## src/rtl/control_fsm.sv

```systemverilog
// control_fsm: multi-cycle FETCH/DECODE/EXEC/MEM/WB sequencer for the Lapido core, all outputs registered.
// Latency (accept edge to instrReady, inclusive): ALU/loadlit/branch 4, NOP 3, illegal 2, load/store 5 + memReady waits.
// Backpressure: instrReady only in FETCH; MEM stalls on memReady and aborts after MEM_TIMEOUT waits (0 = never).
module control_fsm #(
   parameter int INSTR_WIDTH = 32,
   parameter int ALUOP_WIDTH = 5,
   parameter int MEM_TIMEOUT = 15
) (
   input  logic                   clock,
   input  logic                   resetN,
   input  logic [INSTR_WIDTH-1:0] instruction,
   input  logic                   instrValid,
   output logic                   instrReady,
   input  logic                   aluZero,
   input  logic                   memReady,
   output logic                   branch,
   output logic                   pcSrc,
   output logic                   pcEnable,
   output logic                   memRead,
   output logic                   memWrite,
   output logic                   memToReg,
   output logic [ALUOP_WIDTH-1:0] ALUOp,
   output logic                   ALUSrc,
   output logic                   regWrite,
   output logic                   registerB,
   output logic                   illegal,
   output logic                   memTimeout,
   output logic                   busy
);
   localparam int IW = INSTR_WIDTH;
   localparam int AW = ALUOP_WIDTH;
   // One spare counter bit keeps the width legal when the timeout is disabled.
   localparam int CW = (MEM_TIMEOUT > 0) ? $clog2(MEM_TIMEOUT + 1) : 1;
   localparam logic [CW-1:0] CNT_MAX  = (MEM_TIMEOUT > 0) ? CW'(MEM_TIMEOUT) : {CW{1'b1}};
   localparam logic [CW-1:0] CNT_LAST = (MEM_TIMEOUT > 0) ? CW'(MEM_TIMEOUT - 1) : '0;

   typedef enum logic [2:0] {FETCH, DECODE, EXEC, MEM, WB} stateT;

   typedef struct packed {
      logic          bad;
      logic          isNop;
      logic          isLoad;
      logic          isStore;
      logic          isJump;
      logic          isBeq;
      logic          isBne;
      logic          isBranch;
      logic          writes;
      logic          useImm;
      logic          selB;
      logic          toReg;
      logic [AW-1:0] op;
   } decT;

   // Class is the top 3 bits, function the next 5; anything unlisted is illegal.
   function automatic decT decode(input logic [IW-1:0] w);
      logic [2:0] c;
      logic [4:0] f;
      decT        d;
      c = w[IW-1 -: 3];
      f = w[IW-4 -: 5];
      d = '0;
      case (c)
         3'b001: begin
            d.op     = w[IW-4 -: AW];
            d.writes = 1'b1;
         end
         3'b100: begin
            d.useImm = 1'b1;
            if (f[0]) begin
               d.isStore = 1'b1;
               d.selB    = 1'b1;
            end else begin
               d.isLoad = 1'b1;
               d.toReg  = 1'b1;
               d.writes = 1'b1;
            end
         end
         3'b010: begin
            if (f[1:0] == 2'b10) begin
               d.useImm = 1'b1;
               d.writes = 1'b1;
            end else begin
               d.bad = 1'b1;
            end
         end
         3'b000: begin
            d.useImm = 1'b1;
            d.isNop  = 1'b1;
         end
         3'b101: begin
            d.isBranch = 1'b1;
            d.selB     = 1'b1;
            case (f[4:2])
               3'b000:  begin d.isJump = 1'b1; d.op = AW'(5'b01010); end
               3'b001:  begin d.isBeq  = 1'b1; d.op = AW'(5'b00010); end
               3'b010:  begin d.isBne  = 1'b1; d.op = AW'(5'b00111); end
               default: begin d.isBranch = 1'b0; d.selB = 1'b0; d.bad = 1'b1; end
            endcase
         end
         default: d.bad = 1'b1;
      endcase
      return d;
   endfunction

   stateT         state, stateNxt;
   logic [IW-1:0] ir;
   logic [CW-1:0] waitCnt, cntNxt;
   logic          irLoad;
   decT           dIn, dIr;
   logic [AW-1:0] aluOpNxt;
   logic          aluSrcNxt, regBNxt, branchNxt, memToRegNxt, pcSrcNxt;
   logic          memReadNxt, memWriteNxt, regWriteNxt, pcEnableNxt;
   logic          illegalNxt, memTimeoutNxt, instrReadyNxt;
   logic          unusedBits;

   // Decode the incoming word at accept so its outputs are live during DECODE; later states use the latched IR.
   assign dIn        = decode(instruction);
   assign dIr        = decode(ir);
   assign unusedBits = ^{instruction, ir, dIn, dIr};

   // Next state and next registered outputs; decoded fields hold unless changed, pulses default low.
   always_comb begin
      stateNxt      = state;
      irLoad        = 1'b0;
      cntNxt        = waitCnt;
      aluOpNxt      = ALUOp;
      aluSrcNxt     = ALUSrc;
      regBNxt       = registerB;
      branchNxt     = branch;
      memToRegNxt   = memToReg;
      pcSrcNxt      = pcSrc;
      memReadNxt    = memRead;
      memWriteNxt   = memWrite;
      regWriteNxt   = 1'b0;
      pcEnableNxt   = 1'b0;
      illegalNxt    = 1'b0;
      memTimeoutNxt = 1'b0;
      case (state)
         FETCH: begin
            if (instrReady && instrValid) begin
               stateNxt    = DECODE;
               irLoad      = 1'b1;
               aluOpNxt    = dIn.op;
               aluSrcNxt   = dIn.useImm;
               regBNxt     = dIn.selB;
               branchNxt   = dIn.isBranch;
               memToRegNxt = dIn.toReg;
               illegalNxt  = dIn.bad;
            end
         end
         DECODE: begin
            if (dIr.bad) begin
               stateNxt = FETCH;
            end else if (dIr.isNop) begin
               stateNxt    = WB;
               pcEnableNxt = 1'b1;
            end else begin
               stateNxt = EXEC;
            end
         end
         EXEC: begin
            if (dIr.isLoad || dIr.isStore) begin
               stateNxt    = MEM;
               memReadNxt  = ~dIr.isLoad;
               memWriteNxt = ~dIr.isStore;
               cntNxt      = '0;
            end else begin
               stateNxt    = WB;
               regWriteNxt = dIr.writes;
               pcEnableNxt = 1'b1;
               if (dIr.isBranch) begin
                  pcSrcNxt = dIr.isJump | (dIr.isBeq & aluZero) | (dIr.isBne & ~aluZero);
               end
            end
         end
         MEM: begin
            if (memReady) begin
               stateNxt    = WB;
               memReadNxt  = 1'b1;
               memWriteNxt = 1'b1;
               regWriteNxt = dIr.writes;
               pcEnableNxt = 1'b1;
            end else if ((MEM_TIMEOUT > 0) && (waitCnt == CNT_LAST)) begin
               stateNxt      = FETCH;
               memReadNxt    = 1'b1;
               memWriteNxt   = 1'b1;
               memTimeoutNxt = 1'b1;
            end else if (waitCnt != CNT_MAX) begin
               cntNxt = waitCnt + CW'(1);
            end
         end
         WB: begin
            stateNxt = FETCH;
         end
         default: begin
            stateNxt = FETCH;
         end
      endcase
      // Returning to FETCH puts every datapath control back at its reset value.
      if ((stateNxt == FETCH) && (state != FETCH)) begin
         aluOpNxt    = '0;
         aluSrcNxt   = 1'b0;
         regBNxt     = 1'b0;
         branchNxt   = 1'b0;
         memToRegNxt = 1'b0;
         pcSrcNxt    = 1'b0;
         memReadNxt  = 1'b1;
         memWriteNxt = 1'b1;
      end
      instrReadyNxt = (stateNxt == FETCH);
   end

   // State, IR, wait counter and every output register; reset forces FETCH from any state.
   always_ff @(posedge clock or negedge resetN) begin
      if (!resetN) begin
         state      <= FETCH;
         ir         <= '0;
         waitCnt    <= '0;
         instrReady <= 1'b0;
         busy       <= 1'b0;
         branch     <= 1'b0;
         pcSrc      <= 1'b0;
         pcEnable   <= 1'b0;
         memRead    <= 1'b1;
         memWrite   <= 1'b1;
         memToReg   <= 1'b0;
         ALUOp      <= '0;
         ALUSrc     <= 1'b0;
         regWrite   <= 1'b0;
         registerB  <= 1'b0;
         illegal    <= 1'b0;
         memTimeout <= 1'b0;
      end else begin
         state      <= stateNxt;
         if (irLoad) begin
            ir <= instruction;
         end
         waitCnt    <= cntNxt;
         instrReady <= instrReadyNxt;
         busy       <= ~instrReadyNxt;
         branch     <= branchNxt;
         pcSrc      <= pcSrcNxt;
         pcEnable   <= pcEnableNxt;
         memRead    <= memReadNxt;
         memWrite   <= memWriteNxt;
         memToReg   <= memToRegNxt;
         ALUOp      <= aluOpNxt;
         ALUSrc     <= aluSrcNxt;
         regWrite   <= regWriteNxt;
         registerB  <= regBNxt;
         illegal    <= illegalNxt;
         memTimeout <= memTimeoutNxt;
      end
   end
endmodule

```

## config.mk

```make
export PLATFORM = asap7
export DESIGN_NAME = control_fsm
export DESIGN_NICKNAME = d
export VERILOG_FILES = /design/src/rtl/control_fsm.sv
export SDC_FILE = /design/constraint.sdc
export NUM_CORES = 1
export LEC_CHECK = 0
export BUFFER_PORTS_ARGS = -buffer_cell BUFx4_ASAP7_75t_R
export CORE_MARGIN = 1
export CORE_UTILIZATION = 45
export CORNER = BC
export CTS_CLUSTER_DIAMETER = 40
export DETAILED_ROUTE_END_ITERATION = 16
export GPL_TIMING_DRIVEN = 0
export MAX_ROUTING_LAYER = M5
export PLACE_DENSITY = 0.71
export SYNTH_ARGS = -nofsm -noshare
export SYNTH_HDL_FRONTEND = slang
export SYNTH_SLANG_ARGS = --single-unit
```

## constraint.sdc

```tcl
# times in ps, capacitances in fF
create_clock -name clock -period 340 [get_ports clock]
set_clock_uncertainty 5 [all_clocks]
set_input_delay 68 -clock clock [delete_from_list [all_inputs] [get_ports clock]]
set_output_delay 68 -clock clock [all_outputs]
set_load 2 [all_outputs]
```

Word-level counts from Yosys, hierarchy flattened
Index checks and enable logic that the tools add are counted. W data, S select, Z words.

Bitwise logic cells: 8. $add $sub $neg: 1. Order comparisons: 0. Equality and inequality tests: 26. Reductions and logical operators: 25. Mux-type cells: 81. Shift-type cells: 0. Multipliers: 0. Div/mod/pow operators: 0.

Operator list (number): $mux W1 (52); $mux W4 (5); $eq A3 B2 Y1 const B (6); $logic_not A3 Y1 (6); $mux W3 (6); $eq A3 B1 Y1 const B (5); $mux W5 (3); $eq A3 B3 Y1 const B (4); $pmux W1 S3 (4); $pmux W3 S4 (1); $pmux W4 S3 (1); $reduce_or A3 Y1 (4); $pmux W1 S2 (5); $pmux W5 S2 (1); $reduce_bool A2 Y1 (5); $ne A2 B2 Y1 const B (4); $ne A4 B4 Y1 const B (2); $pmux W4 S2 (1); $reduce_and A3 Y1 (2); $reduce_bool A3 Y1 (2); $reduce_and A5 Y1 (1); $add A4 B1 Y4 const B (1); $eq A2 B2 Y1 const B (2); $eq A4 B4 Y1 const B (1); 10 further kinds (17).

Bits in latches: 0. Memories kept: 0. Output and inout bits: 18. ROM bits: 0. Word-level logic and storage cells: 158. Memory bits (writable): 0. Bits in registers: 57. Input port bits: 37.

Longest topological paths before layout
Gate-level depths: netlist of run 1.

Depth after elaboration: 11. Mapped depth: 7. Gate-level depth less buffers: 5.

Worst setup path after synthesis of run 1
No wires, ideal clock.

Path type: reg2reg. Start point: register ir[29]. End point: register ALUOp[2]. Cell stages (with the launch flop): 7. Period minus slack after synthesis: 208.7 ps. Data required time: 329.1 ps. Library setup time: 5.9 ps. Arrival time: 197.7 ps. Path slack: 131.3 ps. Buffers on the path: 1. Path through: DFFASRHQNx1 > AND2x2 > AND3x1 > OA221x2 > OR5x1 > BUFx6f > OA211x2.

Word-level cells in the longest chain between the ends: 9. Elaborated cells between the ends (all ways): 20. Classes of those cells: 4 x eq/ne; 8 x mux; 8 x reduce/logical.

Ends and longest elaborated chain: from (decl) (line 107) `logic [IW-1:0] ir;`; from (signal assigned) (line 237) `ir <= instruction;`; $eq A3 B3 Y1 (tied with other cells) (line 63) `case (c)`; $reduce_or A3 Y1 (no source line) (tied with other cells); $pmux W1 S3 (tied with other cells) (line 63); $mux W3 (on tied branches) (line 153, 163); $pmux W3 S4 (*) (line 139) `case (state)`; $logic_not A3 Y1 (*) (line 201) `if ((stateNxt == FETCH) && (state != FETCH)) begin`; $logic_and A1 B1 Y1 (*) (line 201); $reduce_bool A2 Y1 (no source line); $reduce_and A2 Y1 (no source line); to (signal assigned) (line 248) `ALUOp <= aluOpNxt;`; to (decl) (line 22) `output logic [ALUOP_WIDTH-1:0] ALUOp,`.

Every way passes the cells marked *; elsewhere a longest branch is shown, timed or not. A chain may end at the register's enable or synchronous reset.

Worst setup path after layout of run 1
Start point: register ir[29]. End point: register ALUSrc.

Word-level cells in the longest chain between the ends: 9. Elaborated cells between the ends (all ways): 20. Classes of those cells: 4 x eq/ne; 8 x mux; 8 x reduce/logical.

Ends and longest elaborated chain: $eq A3 B3 Y1 (tied with other cells) (line 63); $reduce_or A3 Y1 (no source line) (tied with other cells); $pmux W1 S3 (tied with other cells) (line 63); $mux W3 (on tied branches) (line 153, 163); $pmux W3 S4 (*) (line 139); $logic_not A3 Y1 (*) (line 201); $logic_and A1 B1 Y1 (*) (line 201); $reduce_bool A2 Y1 (no source line); $reduce_and A2 Y1 (no source line); to (signal assigned) (line 249) `ALUSrc <= aluSrcNxt;`; to (decl) (line 23) `output logic ALUSrc,`.

Marks and branches as above.

==> impl_metrics.yaml, run 1 <==
outcome:
  status: "completed"
timing:
  setup_viol: 0
  finalCriticalPeriod_ps: 227
  holdWs_ps: 30.8
  max_slew.worst_pin.slew_ps: 57.1
  slew_headroom_pct: 82.1
  slew_viol_final: 0
  hold_viol: 0
  final.setup.tns_ps: 0
  fin_crit_sh_pct: 66.9
  grt_setup_unrepaired: "no"
  timing.fmax_mhz: 4400
power:
  p_leak_uw: 0.0171
  p_per_area_nw_per_um2: 20800
  total_power_uw: 692
  vdd_ir_drop_max_mv: 3.89
routing:
  drtAntennaViolNets: 0
  drt_wl_total_um: 477
  first_iter_violations: 44
  vias: 1957
  drc: 0
  wl_per_cell_um: 1.49
  drtPass1Iterations: 3
  viasPerCell: 6.10
logic_synthesis:
  netlist_instances: 196
  synth_area_sq_um: 26.6
  post-synth-top-area-cell: "DFFASRHQNx1"
  yosysSeqAreaShare_pct: 45.6
  ys_types: 31
  synth_top_cell_area_share_pct: 45.6
  yosysWarnings: 1
  syn_area_per_cell_sq_um: 0.136
  synth-seq-cells: 32
  synth_area_leaders: "DFFASRHQNx1 (46%), AO21x1 (6.2%), INVx1 (5.4%)"
cts:
  cts_buffer_depth: 2
  cts_tree: "done"
  clock_sinks: 32
  cts_resized: 0
  htree_levels: 2
  path_clk_slew_ps: 27
  cts_root_buffer: "BUFx2"
  cts_buffers: 5
  postCtsSetupRepairBufs: 0
  ctsHoldBuffers: 0
  clk_latency_ps: 39
die:
  die_area_sq_um: 93.9
  core_region_area_sq_um: 57.6
  initial_utilization_pct: 46.2
  fp.dieW_um: 9.69
  rows: 28
  die_height_um: 9.69
  io_pins: 55
worst_setup_path:
  critical_path_class: "reg -> reg"
  cp_max_fo: 10
  crit_required_ps: 371
  end_kind: "flip-flop"
  arrival_ps: 258
  cp-start-kind: "flip-flop"
final_layout:
  drive_above_1_share_pct: 31.3
  fill_cells: 325
  syn_to_final_growth_pct: 25.2
  antenna_cells: 0
  nets: 301
global_route:
  grt_pass1_wl_um: 800
  grt_pass1_vias: 1849
  grt_max_degree: 33
  grt_usage_pct: 8.85
  grt_remaining_overflow: 0
placed_design:
  gp_congestion: 0.616
  port_buffers: 30
  place_hpwl_um: 359
job:
  timing.max_cap.violations: 0
worst_hold_path:
  hold_path.class: "in -> async"
==> power breakdown <==
group | switching (uW) | internal (uW) | leakage (uW)
Sequential | 40.8 | 193 | 0.00354
Combinational | 181 | 194 | 0.0131
Clock | 57.2 | 26.3 | 0.000429
==> flip-flops by register name, summed over array words and instances (netlist names), 2 cells and up <==
signal	count
ALUOp	5
ir	8
state	2
waitCnt	4
==> final cells by class <==
cell class / count / area [sq um] / area share [%]
buffer: 8 / 0.816 / 2.45
clock buffer: 5 / 0.365 / 1.09
clock inverter: 3 / 0.277 / 0.832
inverter: 34 / 1.50 / 4.51
multi-input combinational: 121 / 12.1 / 36.4
sequential: 32 / 12.1 / 36.4
tap: 56 / 1.63 / 4.90
tie: 32 / 1.40 / 4.20
timing repair buffer: 30 / 3.06 / 9.19
==> cell usage in the layout, fill, tap and decap left out, types with 9 or more instances in the layout <==
master | Yosys | layout
OA211x2 | 9 | 9
BUFx2 | 4 | 9
BUFx4 | 0 | 30
INVx1 | 33 | 33
NOR2x1 | 12 | 12
OR3x1 | 9 | 9
AO21x1 | 19 | 19
AND2x2 | 14 | 14
DFFASRHQNx1 | 32 | 32
AND3x1 | 11 | 11
TIEHIx1 | 1 | 32
==> synth_stat cells <==
master        n
OR4x1         4
AOI21x1       4
AND4x1        7
AND4x2        1
NAND3x1       1
INVx2         1
OR2x4         1
OA221x2       1
OA211x2       9
OAI21x1       3
AO22x1        1
NOR2x1       12
DFFASRHQNx1  32
BUFx6f        3
AO221x1       2
NAND2x1       7
AOI211x1      1
AND5x1        1
OR5x1         3
OR3x1         9
INVx1        33
OA21x2        5
AO21x1       19
OR3x4         1
TIEHIx1       1
AO211x2       1
OR2x2         3
BUFx2         4
AND2x2       14
BUFx3         1
AND3x1       11
==> critical path, stage by stage (launching register included) <==
cell and delay, ps:
DFFASRHQNx1 60, AND2x2 27, AND3x1 15, OA221x2 27
OR5x1 41, BUFx6f 19, OA211x2 26
==> path summary, 6_finish.rpt <==
path                               to  cells after the start        from  slack (ps)
max reg2reg                    ALUSrc                      6      ir[29]         113
min in group clock         waitCnt[3]                      1  waitCnt[3]          39
max                            ALUSrc                      6      ir[29]         113
max in group asynchronous    memWrite                      1      resetN         266
min reg2reg                waitCnt[3]                      1  waitCnt[3]          39
min                        waitCnt[2]                      1      resetN          31
==> metal layers <==
layer	part of all wire, %	routed length [um]	global-route usage (%)	vias to the layer above
M1	-	-	-	770
M2	40	189	15.4	1071
M3	48	229	13.1	96
M4	8.4	40	2.52	20
M5	3.8	18	2.35	0
M6	0	0	-	0
M7	0	0	-	-
==> kinds of logic (layout without fill, tap and decap cells) <==
family                 after synthesis  in the layout  share of synthesized area, %
AOI/OAI and AO/OA                   46             46                          19.2
DFF                                 32             32                          45.6
and+or+nand+nor                     75             75                          26.4
buffers and inverters               42             80                          8.71
other                                1             32                         0.164
==> metrics by stage <==
step	cells	setup WS (ps)	area, sq um	utilization [%]
2_1_floorplan	227	131	28.0	-
3_3_place_gp	313	109	32.7	56.7
3_5_place_dp	313	108	32.7	56.7
4_1_cts	321	116	33.3	57.9
5_1_grt	321	108	33.3	57.9
6_report	321	113	33.3	57.9
Note: power is estimated with default switching activity, not from simulation.
==> inputs of run 2 (changes only) <==
==> constraint.sdc (replaced) <==
# times in ps, capacitances in fF
create_clock -name clock -period 220 [get_ports clock]
set_clock_uncertainty 5 [all_clocks]
set_input_delay 44 -clock clock [delete_from_list [all_inputs] [get_ports clock]]
set_output_delay 44 -clock clock [all_outputs]
set_load 2 [all_outputs]
==> run 2 against run 1 <==
Worst setup slack worse by 110 ps. First-iteration DRC count down 14%. Wire length up 2.5%. Via count up 1.8%. Sequential share of layout area down 0.67 points. Count of clock-buffer cells in the layout unchanged. Final area up 1.9%. Largest cell class unchanged.
==> impl_metrics.yaml, run 2 (synthesis results as in run 1) <==
die:
  io_pins: 55
  core_region_area_sq_um: 57.6
  initial_utilization_pct: 46.2
  rows: 28
  die_area_sq_um: 93.9
  fp.dieW_um: 9.69
  die_height_um: 9.69
routing:
  wl_m4_um: 44
  wl_per_cell_um: 1.49
  drt_wl_total_um: 489
  m2_length_um: 184
  drc: 0
  first_iter_violations: 38
  drtPass1Iterations: 4
  viasPerCell: 6.07
  drtAntennaViolNets: 0
  vias: 1992
  wl_m3_um: 242
final_layout:
  fill_cells: 325
  final_cell_mix: "INVx1 (33), DFFASRHQNx1 (32), TIEHIx1 (32), BUFx4 (30), AO21x1 (19)"
  ff_latch_area_sq_um: 12.1
  largest_reg_flops: 8
  finish.instance_area_sq_um: 33.9
  nets: 308
  syn_to_final_growth_pct: 27.5
  mostFrequentLayoutCell: "INVx1"
  largest_registers: "ir x8, ALUOp x5, waitCnt x4"
  instances_no_fill: 328
  drive_above_1_share_pct: 33.5
  multiInputGateArea_sq_um: 12.1
  antenna_cells: 0
  top_register: "ir"
power:
  p_leak_uw: 0.0177
  vdd_ir_drop_max_mv: 6.47
  combPwrFrac_pct: 56.3
  seqPwrFrac_pct: 32.1
  swShare_pct: 39.6
  p_per_area_nw_per_um2: 32900
  pwr-share-clk_pct: 11.6
  p_sw_uw: 442
  internal_power_uw: 673
worst_hold_path:
  hold_path.class: "in -> async"
cts:
  path_clk_slew_ps: 27
  clk_latency_ps: 39
  cts_buffer_depth: 2
  htree_levels: 2
  cts_root_buffer: "BUFx2"
  ctsHoldBuffers: 0
  cts_tree: "done"
  clock_sinks: 32
  cts_buffers: 5
timing:
  setup_viol: 0
  slew_headroom_pct: 82.1
  fin_crit_sh_pct: 99.7
  grt_setup_unrepaired: "yes"
  finalCriticalPeriod_ps: 219
  max_slew.worst_pin.slew_ps: 57.4
  hold_viol: 0
  timing.fmax_mhz: 4560
  slew_viol_final: 0
worst_setup_path:
  cp_max_fo: 7
  critical_path_class: "reg -> reg"
  crit_required_ps: 251
  timing.rr.start: "ir[30]"
  arrival_ps: 251
  r2r-end: "ALUOp[0]"
  cp-start-kind: "flip-flop"
  ff2ff_setup_slack_ps: 0.7
  end_kind: "flip-flop"
  ff2ff_path_depth: 7
global_route:
  grt_max_degree: 33
  grt_pass1_vias: 1852
  grt_remaining_overflow: 0
  grt_usage_pct: 8.86
  grt_pass1_wl_um: 801
placed_design:
  placed_cell_area_sq_um: 32.7
  gp_congestion: 0.616
  place_hpwl_um: 359
  port_buffers: 30
  place_inst: 313
outcome:
  status: "completed"
job:
  timing.max_cap.violations: 0
[run 2: cell types whose count changed in the layout (fill, tap and decap cells not counted), sizes merged]
cell and delta:
BUF +7
[run 2: layout make-up]
cell class / count / area share (%)
timing repair buffer: 37 / 10.8
clock buffer: 5 / 1.07
buffer: 8 / 2.41
clock inverter: 3 / 0.817
tie: 32 / 4.13
sequential: 32 / 35.8
inverter: 34 / 4.43
tap: 56 / 4.81
multi-input combinational: 121 / 35.8
[run 2: per-stage QoR]
step	setup slack, ps	utilization, %	hold slack (ps)	setup TNS, ps	power (uW)
after floorplan	11.3	-	13.2	0	828
after CTS	0.154	58.0	6.43	0	1080
after detailed placement	-0.382	56.7	38.8	-0.536	946
after global routing	-1.92	58.9	5.36	-9.33	1160
after global placement	1.02	56.7	38.6	0	943
final	0.694	58.9	6.32	0	1110
[run 2: what timing repair did]
| action | CTS | global route |
|---|---|---|
| gates resized for setup | 1 | 1 |
| gates cloned | 0 | 1 |
| setup buffers | 1 | 5 |
| setup endpoints to repair | 4 | 4 |
| pin swaps | 0 | 3 |
[run 2: worst max-delay path, cell delays in order (launching register included)]
cell and delay, ps:
DFFASRHQNx1 46, BUFx6f 17, OA211x2 26, OR3x1 20, AND4x1 17, OR5x1 41, BUFx3 18, OA211x2 25
[run 2: worst max path at each step]
stage,startpoint,cells after the start,slack (ps),endpoint
final,ir[30],7,0.7,ALUOp[0]
after global routing,ir[30],7,-2,ALUOp[1]
after CTS,waitCnt[0],7,0.2,registerB
after detailed placement,ir[29],6,-0.4,registerB
after global placement,ir[29],6,1,ALUOp[3]
after floorplan,ir[29],6,11,ALUOp[2]
[run 2: metal layers]
metal,vias up,track usage [%],share of wire (%)
M1,784,-,-
M2,1084,15.5,38
M3,104,13.1,49
M4,20,2.52,9.0
M5,0,2.35,3.7
M6,0,-,0
M7,-,-,0
[run 2: power groups by stage]
stage	logic [uW]	clock network (uW)	registers [uW]
floorplan	469	0	359
global placement	577	0	366
detailed placement	579	0	367
CTS	589	131	358
global route	655	137	363
finish	627	129	358
==> inputs of run 3 (changes only) <==
--- a/config.mk
+++ b/config.mk
@@ -11,9 +11,10 @@
 export CORNER = BC
 export CTS_CLUSTER_DIAMETER = 40
 export DETAILED_ROUTE_END_ITERATION = 16
-export GPL_TIMING_DRIVEN = 0
+export GPL_TIMING_DRIVEN = 1
 export MAX_ROUTING_LAYER = M5
 export PLACE_DENSITY = 0.71
+export SKIP_CTS_REPAIR_TIMING = 1
 export SYNTH_ARGS = -nofsm -noshare
 export SYNTH_HDL_FRONTEND = slang
 export SYNTH_SLANG_ARGS = --single-unit
==> run 3 against run 2 <==
Final cell count is 0.91% lower. Final area is 0.26% higher. Sequential power is 1% higher. Critical path type unchanged. Largest cell class unchanged.
==> impl_metrics.yaml, run 3 (synthesis results as in run 1) <==
worst_setup_path:
  cp_common_cell: "BUFx6f"
  timing.rr.start: "ir[30]"
  ff2ff_setup_slack_ps: 5
  critical_path_class: "reg -> reg"
  ff2ff_path_depth: 7
  cp_max_fo: 12
  end_kind: "flip-flop"
  arrival_ps: 243
  cpPeakStageDelay_ps: 47
  crit_required_ps: 248
  critPathSlowestCell: "DFFASRHQNx1"
  r2r-end: "ALUSrc"
  crit_chain: "BUFx6f -> AND2x2 -> AND3x1 -> OA221x2 -> OR5x1 -> BUFx6f -> OA211x2"
  cp-start-kind: "flip-flop"
job:
  timing.max_cap.violations: 0
timing:
  fin_crit_sh_pct: 97.7
  holdWs_ps: 8.19
  slew_headroom_pct: 80.6
  final.setup.tns_ps: 0
  hold_viol: 0
  max_slew.worst_pin.slew_ps: 62.1
  setup_viol: 0
  finalCriticalPeriod_ps: 215
  timing.fmax_mhz: 4650
  grt_setup_unrepaired: "no"
  slew_viol_final: 0
placed_design:
  place_hpwl_um: 353
  port_buffers: 30
  gp_congestion: 0.608
final_layout:
  nets: 305
  mostFrequentLayoutCell: "INVx1"
  largest_registers: "ir x8, ALUOp x5, waitCnt x4"
  largest_reg_flops: 8
  final_cell_mix: "INVx1 (33), DFFASRHQNx1 (32), TIEHIx1 (32), BUFx4 (30), AO21x1 (19)"
  top_register: "ir"
  drive_above_1_share_pct: 32.3
  syn_to_final_growth_pct: 27.8
  antenna_cells: 0
power:
  p_per_area_nw_per_um2: 33500
  vdd_ir_drop_max_mv: 6.84
  p_leak_uw: 0.0179
cts:
  cts_buffers: 5
  cts_tree: "done"
  cts_buffer_depth: 2
  path_clk_slew_ps: 23
  clock_sinks: 32
  htree_levels: 2
  clk_latency_ps: 37
  cts_root_buffer: "BUFx2"
routing:
  drc: 0
  viasPerCell: 6.05
  drtAntennaViolNets: 0
  vias: 1966
  drt_wl_total_um: 472
  drtPass1Iterations: 2
  first_iter_violations: 18
  wl_per_cell_um: 1.45
die:
  fp.dieW_um: 9.69
  die_area_sq_um: 93.9
  io_pins: 55
  rows: 28
  core_region_area_sq_um: 57.6
  initial_utilization_pct: 46.2
  die_height_um: 9.69
global_route:
  grt_max_degree: 33
  grt_remaining_overflow: 0
  grt_pass1_vias: 1844
  grt_usage_pct: 8.83
  grt_pass1_wl_um: 801
outcome:
  status: "completed"
worst_hold_path:
  hold_path.class: "in -> async"
run 3: metrics by stage:
stage	power [uW]	instance area [sq um]	setup slack, ps	std cells	util (%)
floorplan	828	28.0	11.3	227	-
global placement	957	33.0	10.9	317	57.3
detailed placement	960	33.0	9.23	317	57.3
CTS	1150	34.0	5.50	325	59.1
global route	1180	34.0	0.924	325	59.1
finish	1140	34.0	5.15	325	59.1
run 3: how the worst max path moves through the flow:
stage / start / end / slack, ps / cells past startpoint
after floorplan: ir[29] / ALUOp[2] / 11 / 6
after global placement: ir[29] / ALUOp[3] / 11 / 6
after detailed placement: ir[29] / ALUOp[3] / 9 / 6
after CTS: ir[29] / ALUSrc / 6 / 6
after global routing: ir[29] / ALUOp[3] / 0.9 / 6
final: ir[30] / ALUSrc / 5 / 7
run 3: power by group:
group	internal [uW]	total (uW)	switching [uW]
sequential	298	362	63.6
combinational	313	592	279
clock	112	187	75.2
run 3: worst max-delay path, delay by kind of cell, from the launching register on:
family / cells / cell delay (ps)
AOI/OAI and AO/OA: 2 / 51
buffers and inverters: 2 / 36
DFF: 1 / 47
and+or+nand+nor: 3 / 68
run 3: final cells by class:
cell class / instances / area [sq um]
Clock buffer: 8 / 1.01
Timing Repair Buffer: 42 / 4.23
Fill cell: 323 / 23.5
Inverter: 34 / 1.50
Multi-Input combinational cell: 121 / 12.1
Sequential cell: 32 / 12.1
Tap cell: 56 / 1.63
Tie cell: 32 / 1.40
run 3: metal layers:
layer	wire, um	vias up	GRT usage [%]
M4	39	19	2.61
M7	0	-	-
M6	0	0	-
M5	19	0	2.58
M2	183	1062	14.9
M3	229	107	13.2
M1	-	778	-
